===== src/rtl/rrf_allocator.sv =====
// Rename register file tag allocator: circular alloc/commit pointers
// with a free-entry count, all-or-nothing dual grant and flush recovery.
module rrf_allocator #(
  parameter int RRF_NUM = 64,
  parameter int RRF_SEL = 6
) (
  input  logic               clk_i,
  input  logic               reset_n_i,
  input  logic               dp_req1_i,
  input  logic               dp_req2_i,
  input  logic               dp_hold_i,
  input  logic               com_free1_i,
  input  logic               com_free2_i,
  input  logic               flush_i,
  output logic               alloc_en1_o,
  output logic               alloc_en2_o,
  output logic [RRF_SEL-1:0] alloc_tag1_o,
  output logic [RRF_SEL-1:0] alloc_tag2_o,
  output logic [RRF_SEL-1:0] com_tag1_o,
  output logic [RRF_SEL-1:0] com_tag2_o,
  output logic               stall_o,
  output logic [RRF_SEL:0]   free_num_o,
  output logic               empty_o,
  output logic               err_o
);

  localparam logic [RRF_SEL:0] NUM = (RRF_SEL+1)'(RRF_NUM);

  logic [RRF_SEL-1:0] alloc_ptr;
  logic [RRF_SEL-1:0] com_ptr;
  logic [RRF_SEL:0]   free_num;
  logic               err;

  logic [1:0]         need;
  logic [1:0]         com_req;
  logic [1:0]         com_cnt;
  logic [1:0]         take;
  logic [RRF_SEL:0]   used;
  logic               over;
  logic               grant;
  logic [RRF_SEL-1:0] com_next;

  assign need    = {1'b0, dp_req1_i} + {1'b0, dp_req2_i};
  assign com_req = {1'b0, com_free1_i} + {1'b0, com_free2_i};

  // stall looks only at the registered count; same-cycle frees wait
  assign stall_o = ((RRF_SEL+1)'(need) > free_num) | flush_i;
  assign grant   = (need != 2'd0) & ~stall_o & ~dp_hold_i;
  assign take    = grant ? need : 2'd0;

  assign alloc_en1_o  = grant & dp_req1_i;
  assign alloc_en2_o  = grant & dp_req2_i;
  assign alloc_tag1_o = alloc_ptr;
  assign alloc_tag2_o = alloc_ptr + RRF_SEL'(dp_req1_i);

  assign com_tag1_o = com_ptr;
  assign com_tag2_o = com_ptr + RRF_SEL'(1);

  // commits are clamped to the number of live entries
  assign used     = NUM - free_num;
  assign over     = (RRF_SEL+1)'(com_req) > used;
  assign com_cnt  = over ? used[1:0] : com_req;
  assign com_next = com_ptr + RRF_SEL'(com_cnt);

  assign free_num_o = free_num;
  assign empty_o    = (free_num == '0);
  assign err_o      = err;

  always_ff @(posedge clk_i or negedge reset_n_i) begin
    if (!reset_n_i) begin
      alloc_ptr <= '0;
      com_ptr   <= '0;
      free_num  <= NUM;
      err       <= 1'b0;
    end else begin
      if (over)
        err <= 1'b1;
      com_ptr <= com_next;
      if (flush_i) begin
        alloc_ptr <= com_next;
        free_num  <= NUM;
      end else begin
        alloc_ptr <= alloc_ptr + RRF_SEL'(take);
        free_num  <= free_num - (RRF_SEL+1)'(take)
                   + (RRF_SEL+1)'(com_cnt);
      end
    end
  end

endmodule


===== config.mk =====
export PLATFORM = asap7
export DESIGN_NAME = rrf_allocator
export DESIGN_NICKNAME = d
export VERILOG_FILES = /design/src/rtl/rrf_allocator.sv
export SDC_FILE = /design/constraint.sdc
export NUM_CORES = 1
export LEC_CHECK = 0
export BUFFER_PORTS_ARGS = -buffer_cell BUFx2_ASAP7_75t_R
export CORE_MARGIN = 1
export CORE_UTILIZATION = 54
export CORNER = TC
export DETAILED_ROUTE_END_ITERATION = 8
export PLACE_DENSITY = 0.81
export SYNTH_ARGS = -nofsm -noshare
export SYNTH_HDL_FRONTEND = slang
export SYNTH_SLANG_ARGS = --single-unit

===== constraint.sdc =====
# times in ps, capacitances in fF
create_clock -name clk_i -period 620 [get_ports clk_i]
set_clock_uncertainty 5 [all_clocks]
set_input_delay 124 -clock clk_i [delete_from_list [all_inputs] [get_ports clk_i]]
set_output_delay 124 -clock clk_i [all_outputs]
set_load 5 [all_outputs]

==> results of run 1 <==
==> synth_stat cells <==
master and instances:
AND4x1 2, AO32x1 1, AND5x1 2, NAND2x1 7
OR5x1 1, AO211x2 2, BUFx2 2, AOI21x1 1
OA21x2 3, XNOR2x2 20, TIEHIx1 1, DFFASRHQNx1 20
OR4x1 5, OAI21x1 4, AND3x1 6, NOR2x1 7
AO21x1 11, OR2x2 6, OR3x1 8, MAJx2 1
AND2x2 20, AO22x1 1, OA211x2 1, INVx1 27
BUFx3 2, XOR2x2 2, FAx1 4, AO31x2 1
==> power groups by stage <==
stage / logic, mW / clock network [mW] / registers [mW]
global route: 0.272 / 0.0199 / 0.0862
detailed placement: 0.263 / 0 / 0.0859
finish: 0.262 / 0.0184 / 0.0845
floorplan: 0.213 / 0 / 0.0839
global placement: 0.262 / 0 / 0.0856
CTS: 0.264 / 0.0187 / 0.0845
==> critical path, cell delays in order, from the launching register on <==
cell         delay (ps)
DFFASRHQNx1          85
OR3x1                45
OR5x1                59
INVx1                15
NOR2x1               20
AND2x2               29
FAx1                 95
FAx1                 37
INVx1                29
FAx1                 44
NOR2x1               23
AO21x1               26
XNOR2x2              28
AND2x2               19
==> worst paths after layout <==
check / to / slack [ps]
hold / removal: err_o / 49
hold reg to reg: err_o / 49
setup / recovery: free_num_o[5] / 47
max in group asynchronous: free_num_o[6] / 487
min in group asynchronous: free_num_o[5] / 74
setup reg to reg: free_num_o[5] / 47
==> cell families (layout without fill, tap and decap cells) <==
logic type	count (synthesis)	after routing
buffers and inverters	31	75
AOI/OAI and AO/OA	25	25
xor gates and xnor gates	22	22
other	1	20
adders and majority gates	5	5
DFF	20	20
and+or+nand+nor	64	64
==> final cells by class <==
type,count,area [sq um],share of cell area [%]
Clock buffer,3,0.219,0.790
Clock inverter,1,0.0729,0.263
Timing Repair Buffer,44,3.22,11.6
Inverter,27,1.18,4.27
Multi-Input combinational cell,116,13.2,47.6
Tap cell,46,1.34,4.85
Sequential cell,20,7.58,27.4
Tie cell,20,0.875,3.16
==> state kept, by name, summed over array words and instances (netlist names) <==
signal / count
alloc_tag1_o: 6
com_tag1_o: 6
free_num_o: 7
err_o: 1
==> layer usage <==
layer  vias up  part of all wire, %  global-route usage (%)
M5           0                  4.8                    2.96
M3         113                   48                    14.7
M4          27                   13                    3.00
M2         867                   34                    15.7
M1         639                    -                       -
M6           0                    0                       0
M7           -                    0                       0
==> reports/results.tsv, run 1 <==
stage	metric	value	unit
pwr	static leakage	18.5	nW
place	routability cong.	0.490	
layout	Antenna Cells	0	
layout	layout cell share with drive strength beyond 1	45.0	%
synth	Synth area leader	DFFASRHQNx1	
drt	DR iter-0 viols	16	
sta	Setup Total Neg Slack	0	ps
sta	Final WS setup	46.8	ps
layout	final core utilization	69.9	%
layout	number of fill cells	238	
synth	XOR/XNOR Fraction of Synth Area	15.8	%
synth	Synth cell types	28	
critical_path	CP endpoint kind	flop	
drt	Vias	1646	
sta	RSZ-0062 raised after global routing	no	
layout	non-filler cells in the finished layout	277	
synth	Synth top area share	34.0	%
drt	antenna viol nets, final	0	
clocking	htree depth	1	
critical_path	Worst Path Arrival	604	ps
pwr	sequential power share	23.1	%
sta	worst slew pin tran	106	ps
place	post-placement cell area	27.4	sq um
drt	M4 WL	52	um
floorplan	Top Ports	44	
sta	Slew HR	66.9	%
clocking	Clk pin slew, worst setup/hold paths	36	ps
drt	wire length per cell	1.44	um
global_route	vias in the first global route	1595	
pwr	Sw Ratio	48.2	%
critical_path	cells on worst reg2reg path	13	
synth	synthesized flop and latch total	20	
hold_path	min-delay src	err_o	
drt	drt first pass iters	2	
global_route	first-pass GRT wire length	668	um
pwr	internal power component	189	uW
synth	largest family of logic cells by synthesized area	simple AND/OR/NAND/NOR gates	
synth	synthesized area per cell	0.133	sq um
critical_path	Reg2Reg Launch Point	free_num_o[2]	
place	IO Port Bufs	43	
hold_path	Worst Hold Class	reg -> reg	
clocking	CTS tree	built	
floorplan	row cnt	23	
clocking	clk buf depth	2	
floorplan	initial core utilization	56.4	%
sta	hold_ws	49.5	ps
clocking	clock root cell	BUFx2	
layout	Area Overhead vs Synth	24.1	%
sta	final setup violating endpoints	0	
pwr	P_sw	176	uW
sta	crit path time final	573	ps
pwr	pwr dens	13200	nW/um^2
place	Inst Count DP	273	
pwr	Clk pwr share	5.0	%
synth	post-synthesis cell area	22.3	sq um
drt	WL M2	136	um
sta	Final Hold Fails	0	
synth	Mapped Cells	168	
clocking	worst skew pair latency	48	ps
drt	M3 WL post-DR	190	um
critical_path	CP Launch Point	free_num_o[2]	
clocking	postcts setup bufs	0	
synth	simple-gate share of the synthesized area	25.9	%
pwr	Max VDD drop	3390	uV
floorplan	CORE AREA	39.6	sq um
floorplan	Die ar.	71.0	sq um
sta	Max Freq	1740	MHz
synth	post-synthesis compound-gate area fraction	13.1	%
global_route	largest net degree at the start of global routing	21	
clocking	Post-CTS Resized	0	
critical_path	CP Class	reg -> reg	
layout	commonest non-fill, non-tap cell in the layout	BUFx2	
clocking	hold buffers post-CTS	0	
synth	Adder-Cell Fraction of Synth Area	4.25	%
critical_path	Max FO, Critical Path	6	
critical_path	Worst setup SP type	flop	
hold_path	WHS Path Cells	1	
pwr	combinational power share	71.8	%
place	pre-CTS setup slack	28.9	ps
layout	commonest cells after routing, fill and taps aside	BUFx2 (46), INVx1 (27)	
sta	Final Cycle Share	92.4	%
layout	Nets	244	
floorplan	Die H	8.43	um
sta	max-slew violations	0	
place	DP Wirelength	330	um
synth	Ys Warns	1	
critical_path	critical path required time	651	ps
synth	sequential fraction of the synthesis area	34.0	%
layout	final instance area	27.7	sq um
synth	Synth area leaders	DFFASRHQNx1 (34%), XNOR2x2 (14%), AND2x2 (7.8%), INVx1 (5.3%), AO21x1 (4.3%)	
global_route	aggregate global routing overflow	0	
pwr	Tot Pwr	365	uW
drt	vias per std cell	5.94	
run_status	status	complete, no violations	
global_route	Tot GR Track Use	7.38	%
flow_run	Max Cap Viol	0	
clocking	CTS Sinks	20	
drt	final wirelength	399	um
clocking	total CTS buffers	3	
drt	# DRC	0	
floorplan	die extent in x	8.43	um
Note: power is estimated with default switching activity, not from simulation.
==> run 2, diff against run 1 <==
==> constraint.sdc (replaced) <==
# times in ps, capacitances in fF
create_clock -name clk_i -period 650 [get_ports clk_i]
set_clock_uncertainty 5 [all_clocks]
set_input_delay 130 -clock clk_i [delete_from_list [all_inputs] [get_ports clk_i]]
set_output_delay 130 -clock clk_i [all_outputs]
set_load 5 [all_outputs]
==> run 2 against run 1 <==
Hold slack gained 0.42 ps; utilization decreased by 0.22 points; global-route usage hardly changed; via count down 1.3%; count of clock-buffer cells in the layout stayed put; sequential power decreased by 3.2%; combinational power down 5%; cell count down 0.36%; routed wire length up 0.75%; first-iteration DRC count is 31% higher; register-to-register slack gained 23 ps.
==> reports/results.tsv, run 2 (synthesized netlist as in run 1, its figures left out) <==
stage	metric	value	unit	change
drt	wire length per cell	1.46	um	+1.1%
global_route	vias in the first global route	1574		-1.3%
critical_path	crit path buf inv count	2		unchanged
layout	commonest cells after routing, fill and taps aside	BUFx2 (46), INVx1 (27)		
floorplan	Die H	8.43	um	unchanged
clocking	htree depth	1		unchanged
clocking	clock root cell	BUFx2		
pwr	pwr dens	12600	nW/um^2	-4.5%
layout	non-filler cells in the finished layout	276		-0.36%
layout	Largest register FFs	7		unchanged
run_status	status	complete, no violations		
critical_path	Worst Path Arrival	611	ps	+7 ps
place	DP Wirelength	336	um	+1.7%
place	IO Port Bufs	43		unchanged
critical_path	CP most frequent cell	FAx1		
layout	final core utilization	69.7	%	-0.22 points
sta	max-slew violations	0		unchanged
critical_path	Max FO, Critical Path	7		+1
critical_path	CP max-delay cell	FAx1		
pwr	Tot Pwr	348	uW	-4.8%
layout	Nets	243		-0.41%
sta	Final WS setup	69.7	ps	+22.9 ps
sta	Final Hold Fails	0		unchanged
critical_path	CP endpoint kind	flop		
drt	final wirelength	402	um	+0.75%
critical_path	critical path's top delay family	simple AND/OR/NAND/NOR gates		
clocking	Post-CTS Resized	0		unchanged
place	post-placement cell area	27.3	sq um	-0.32%
flow_run	Max Cap Viol	0		unchanged
floorplan	initial core utilization	56.4	%	unchanged
clocking	clk buf depth	2		unchanged
global_route	first-pass GRT wire length	664	um	-0.60%
floorplan	die extent in x	8.43	um	unchanged
place	routability cong.	0.489		-0.33%
sta	Slew HR	67.2	%	+0.37 points
clocking	worst skew pair latency	48	ps	about the same
critical_path	critical path required time	681	ps	+29 ps
global_route	Tot GR Track Use	7.34	%	-0.040 points
sta	Max Freq	1720	MHz	-1.2%
drt	# DRC	0		unchanged
critical_path	R2R Setup Slk	70	ps	+23 ps
critical_path	Worst setup SP type	flop		
global_route	aggregate global routing overflow	0		unchanged
layout	Antenna Cells	0		unchanged
floorplan	row cnt	23		unchanged
layout	layout cell share with drive strength beyond 1	44.8	%	-0.24 points
hold_path	Worst Hold Class	reg -> reg		
clocking	CTS tree	built		
sta	worst slew pin tran	105	ps	-1.18 ps
drt	Vias	1624		-1.3%
place	Inst Count DP	272		-0.37%
sta	hold_ws	49.9	ps	+0.419 ps
clocking	CTS Sinks	20		unchanged
pwr	static leakage	18.3	nW	-0.73%
critical_path	CP Class	reg -> reg		
drt	vias per std cell	5.88		-0.98%
sta	RSZ-0062 raised after global routing	no		
sta	final setup violating endpoints	0		unchanged
sta	Final Cycle Share	89.3	%	-3.2 points
floorplan	CORE AREA	39.6	sq um	unchanged
clocking	Clk pin slew, worst setup/hold paths	37	ps	about the same
place	pre-CTS setup slack	51.4	ps	+22.5 ps
critical_path	worst path cell trace	OR3x1 > OR5x1 > INVx1 > NOR2x1 > AND2x2 > FAx1 > FAx1 > INVx1 > FAx1 > NOR2x1 > AO21x1 > XNOR2x2 > AND2x2		
drt	drt first pass iters	2		unchanged
critical_path	Crit path largest cell delay	95	ps	about the same
pwr	Max VDD drop	3040	uV	-10%
floorplan	Die ar.	71.0	sq um	unchanged
sta	Setup Total Neg Slack	0	ps	unchanged
drt	DR iter-0 viols	21		+5
floorplan	Top Ports	44		unchanged
clocking	hold buffers post-CTS	0		unchanged
layout	Area Overhead vs Synth	23.7	%	
layout	commonest non-fill, non-tap cell in the layout	BUFx2		
sta	crit path time final	580	ps	+7.11 ps
drt	antenna viol nets, final	0		unchanged
global_route	largest net degree at the start of global routing	21		unchanged
clocking	postcts setup bufs	0		unchanged
clocking	total CTS buffers	3		unchanged
layout	final instance area	27.6	sq um	-0.32%
==> run 2: power by group <==
group | leakage, nW | total (mW) | switching, mW | internal, mW
clock network | 0.281 | 0.0175 | 0.0121 | 0.00545
logic | 14.6 | 0.248 | 0.133 | 0.115
registers | 3.48 | 0.0818 | 0.0225 | 0.0593
total | 18.3 | 0.348 | 0.168 | 0.180
==> run 2: worst paths after layout <==
path | start | endpoint | depth (start not counted)
max in group asynchronous | reset_n_i | free_num_o[6] | 1
hold reg to reg | err_o | err_o | 1
setup / recovery | free_num_o[3] | free_num_o[5] | 13
min in group asynchronous | reset_n_i | err_o | 1
setup reg to reg | free_num_o[3] | free_num_o[5] | 13
hold / removal | err_o | err_o | 1
==> run 2: layout make-up <==
| class | instances | area, sq um |
|---|---|---|
| clock buffer | 3 | 0.219 |
| clock inverter | 1 | 0.0729 |
| fill | 238 | 12.0 |
| inverter | 27 | 1.18 |
| multi-input combinational | 116 | 13.2 |
| sequential | 20 | 7.58 |
| tap | 46 | 1.34 |
| tie | 20 | 0.875 |
| timing repair buffer | 43 | 3.13 |
==> run 2: worst reg2reg max path: stages, from the launching register on <==
cell and delay [ps]:
DFFASRHQNx1 88, OR3x1 47, OR5x1 60, INVx1 16, NOR2x1 20, AND2x2 29
FAx1 95, FAx1 37, INVx1 30, FAx1 45, NOR2x1 24, AO21x1 26
XNOR2x2 28, AND2x2 19
==> run 2: routing by layer <==
metal  global-route usage [%]  wire length (um)  vias up
M7                          0                 0        -
M6                          0                 0        0
M5                       2.71                20        0
M4                       2.82                48       24
M3                       15.0               193      107
M2                       15.5               139      856
M1                          -                 -      637
==> run 3, diff against run 2 <==
--- a/config.mk
+++ b/config.mk
@@ -6,11 +6,11 @@
 export NUM_CORES = 1
 export LEC_CHECK = 0
 export BUFFER_PORTS_ARGS = -buffer_cell BUFx2_ASAP7_75t_R
-export CORE_MARGIN = 1
 export CORE_UTILIZATION = 54
 export CORNER = TC
 export DETAILED_ROUTE_END_ITERATION = 8
 export PLACE_DENSITY = 0.81
+export REMOVE_ABC_BUFFERS = 1
 export SYNTH_ARGS = -nofsm -noshare
 export SYNTH_HDL_FRONTEND = slang
 export SYNTH_SLANG_ARGS = --single-unit
==> run 3 against run 2 <==
Final area unchanged; clock power decreased by 2%; fmax is essentially flat; sequential power about the same; first-iteration DRC count rose by 4.8%; hold slack better by 1.5 ps; utilization unchanged; critical path type unchanged; critical endpoint unchanged; highest routed layer unchanged.
==> reports/results.tsv, run 3 (synthesized netlist as in run 1, its figures left out) <==
stage	metric	value	unit	change
layout	layout cell share with drive strength beyond 1	44.8	%	unchanged
drt	vias per std cell	5.82		-1.2%
global_route	Tot GR Track Use	7.01	%	-0.33 points
clocking	clk buf depth	2		unchanged
pwr	Sw Ratio	48.2	%	-0.16 points
floorplan	Die ar.	71.0	sq um	unchanged
sta	hold_ws	51.4	ps	+1.50 ps
sta	max-slew violations	0		unchanged
layout	final core utilization	69.7	%	unchanged
pwr	sequential power share	23.5	%	about the same
sta	Final WS setup	69.5	ps	-0.238 ps
global_route	first-pass GRT wire length	631	um	-5.0%
sta	Slew HR	66.5	%	-0.74 points
layout	Nets	243		unchanged
place	IO Port Bufs	43		unchanged
place	pre-CTS setup slack	50.4	ps	-0.977 ps
critical_path	Crit path largest cell delay	96	ps	+2 ps
sta	worst slew pin tran	107	ps	+2.38 ps
clocking	hold buffers post-CTS	0		unchanged
drt	final wirelength	388	um	-3.5%
critical_path	Worst setup SP type	flop		
floorplan	die extent in x	8.43	um	unchanged
clocking	htree depth	1		unchanged
floorplan	Top Ports	44		unchanged
critical_path	Worst Path Arrival	611	ps	about the same
drt	Vias	1605		-1.2%
critical_path	crit path buf inv count	2		unchanged
clocking	total CTS buffers	3		unchanged
sta	Max Freq	1720	MHz	about the same
pwr	P_sw	167	uW	-0.65%
critical_path	CP Class	reg -> reg		
drt	antenna viol nets, final	0		unchanged
layout	Antenna Cells	0		unchanged
clocking	Post-CTS Resized	0		unchanged
critical_path	worst path cell trace	OR3x1 > OR5x1 > INVx1 > NOR2x1 > AND2x2 > FAx1 > FAx1 > INVx1 > FAx1 > NOR2x1 > AO21x1 > XNOR2x2 > AND2x2		
sta	Final Hold Fails	0		unchanged
layout	Area Overhead vs Synth	23.7	%	unchanged
place	routability cong.	0.485		-0.76%
clocking	CTS Sinks	20		unchanged
sta	final setup violating endpoints	0		unchanged
critical_path	critical path's top delay family	simple AND/OR/NAND/NOR gates		
sta	RSZ-0062 raised after global routing	no		
critical_path	CP most frequent cell	FAx1		
global_route	largest net degree at the start of global routing	21		unchanged
clocking	postcts setup bufs	0		unchanged
global_route	aggregate global routing overflow	0		unchanged
run_status	status	complete, no violations		
floorplan	Die H	8.43	um	unchanged
pwr	pwr dens	12600	nW/um^2	-0.31%
floorplan	initial core utilization	56.4	%	unchanged
flow_run	Max Cap Viol	0		unchanged
drt	DR iter-0 viols	22		+4.8%
sta	crit path time final	581	ps	+0.238 ps
pwr	combinational power share	71.5	%	about the same
hold_path	Worst Hold Class	reg -> reg		
clocking	clock root cell	BUFx2		
drt	# DRC	0		unchanged
pwr	static leakage	18.3	nW	about the same
pwr	Max VDD drop	2950	uV	-3.0%
clocking	CTS tree	built		
global_route	vias in the first global route	1478		-6.1%
floorplan	CORE AREA	39.6	sq um	unchanged
critical_path	Max FO, Critical Path	7		unchanged
critical_path	critical path required time	680	ps	about the same
sta	Final Cycle Share	89.3	%	about the same
clocking	worst skew pair latency	47	ps	about the same
critical_path	CP endpoint kind	flop		
layout	Largest register FFs	7		unchanged
place	DP Wirelength	327	um	-2.8%
pwr	Clk pwr share	4.9	%	about the same
floorplan	row cnt	23		unchanged
layout	commonest cells after routing, fill and taps aside	BUFx2 (46), INVx1 (27)		
clocking	Clk pin slew, worst setup/hold paths	36	ps	about the same
sta	Setup Total Neg Slack	0	ps	unchanged
critical_path	CP max-delay cell	FAx1		
pwr	internal power component	180	uW	about the same
layout	commonest non-fill, non-tap cell in the layout	BUFx2		
drt	drt first pass iters	2		unchanged
drt	wire length per cell	1.41	um	-3.5%
## run 3: final timing paths
path                               start            end  slack, ps  cells after the start
min reg2reg                        err_o          err_o         51                      1
min                                err_o          err_o         51                      1
min in group asynchronous      reset_n_i          err_o         81                      1
max                        free_num_o[3]  free_num_o[5]         69                     13
max in group asynchronous      reset_n_i  free_num_o[6]        511                      1
max reg2reg                free_num_o[3]  free_num_o[5]         69                     13
## run 3: power by group through the flow
stage	Clock, mW	Combinational, mW	Sequential, mW
after floorplan	0	0.199	0.0816
after global placement	0	0.248	0.0827
after detailed placement	0	0.249	0.0829
after CTS	0.0176	0.250	0.0815
after global routing	0.0187	0.257	0.0831
final	0.0171	0.248	0.0815
## run 3: stage by stage
step / instance area (sq um) / std cells / total power, mW
6_report: 27.6 / 276 / 0.346
5_1_grt: 27.6 / 276 / 0.359
4_1_cts: 27.6 / 276 / 0.349
3_5_place_dp: 27.3 / 272 / 0.332
3_3_place_gp: 27.3 / 272 / 0.330
2_1_floorplan: 22.8 / 183 / 0.281
## run 3: cell type report
class | instances | area [sq um]
multi-input cells | 116 | 13.2
fillers | 239 | 12.0
flip-flops and latches | 20 | 7.58
repair buffers | 43 | 3.13
well taps | 46 | 1.34
inverters | 27 | 1.18
tie cells | 20 | 0.875
clock buffers | 3 | 0.219
clock inverters | 1 | 0.0729
## run 3: worst register-to-register path: cells and delay by family, from the launching register on
family                   cells  stage delay, ps
flip-flops                   1              88
AO/OA/AOI/OAI                1              26
buffers and inverters        2              45
AND/OR/NAND/NOR              6             198
XOR/XNOR                     1              28
adder cells (fa/ha/maj)      3             179
## run 3: metal layers
layer	global-route usage, %	wire, um
M6	0	0
M7	0	0
M2	15.0	139
M5	2.96	21
M3	14.3	188
M4	2.10	39
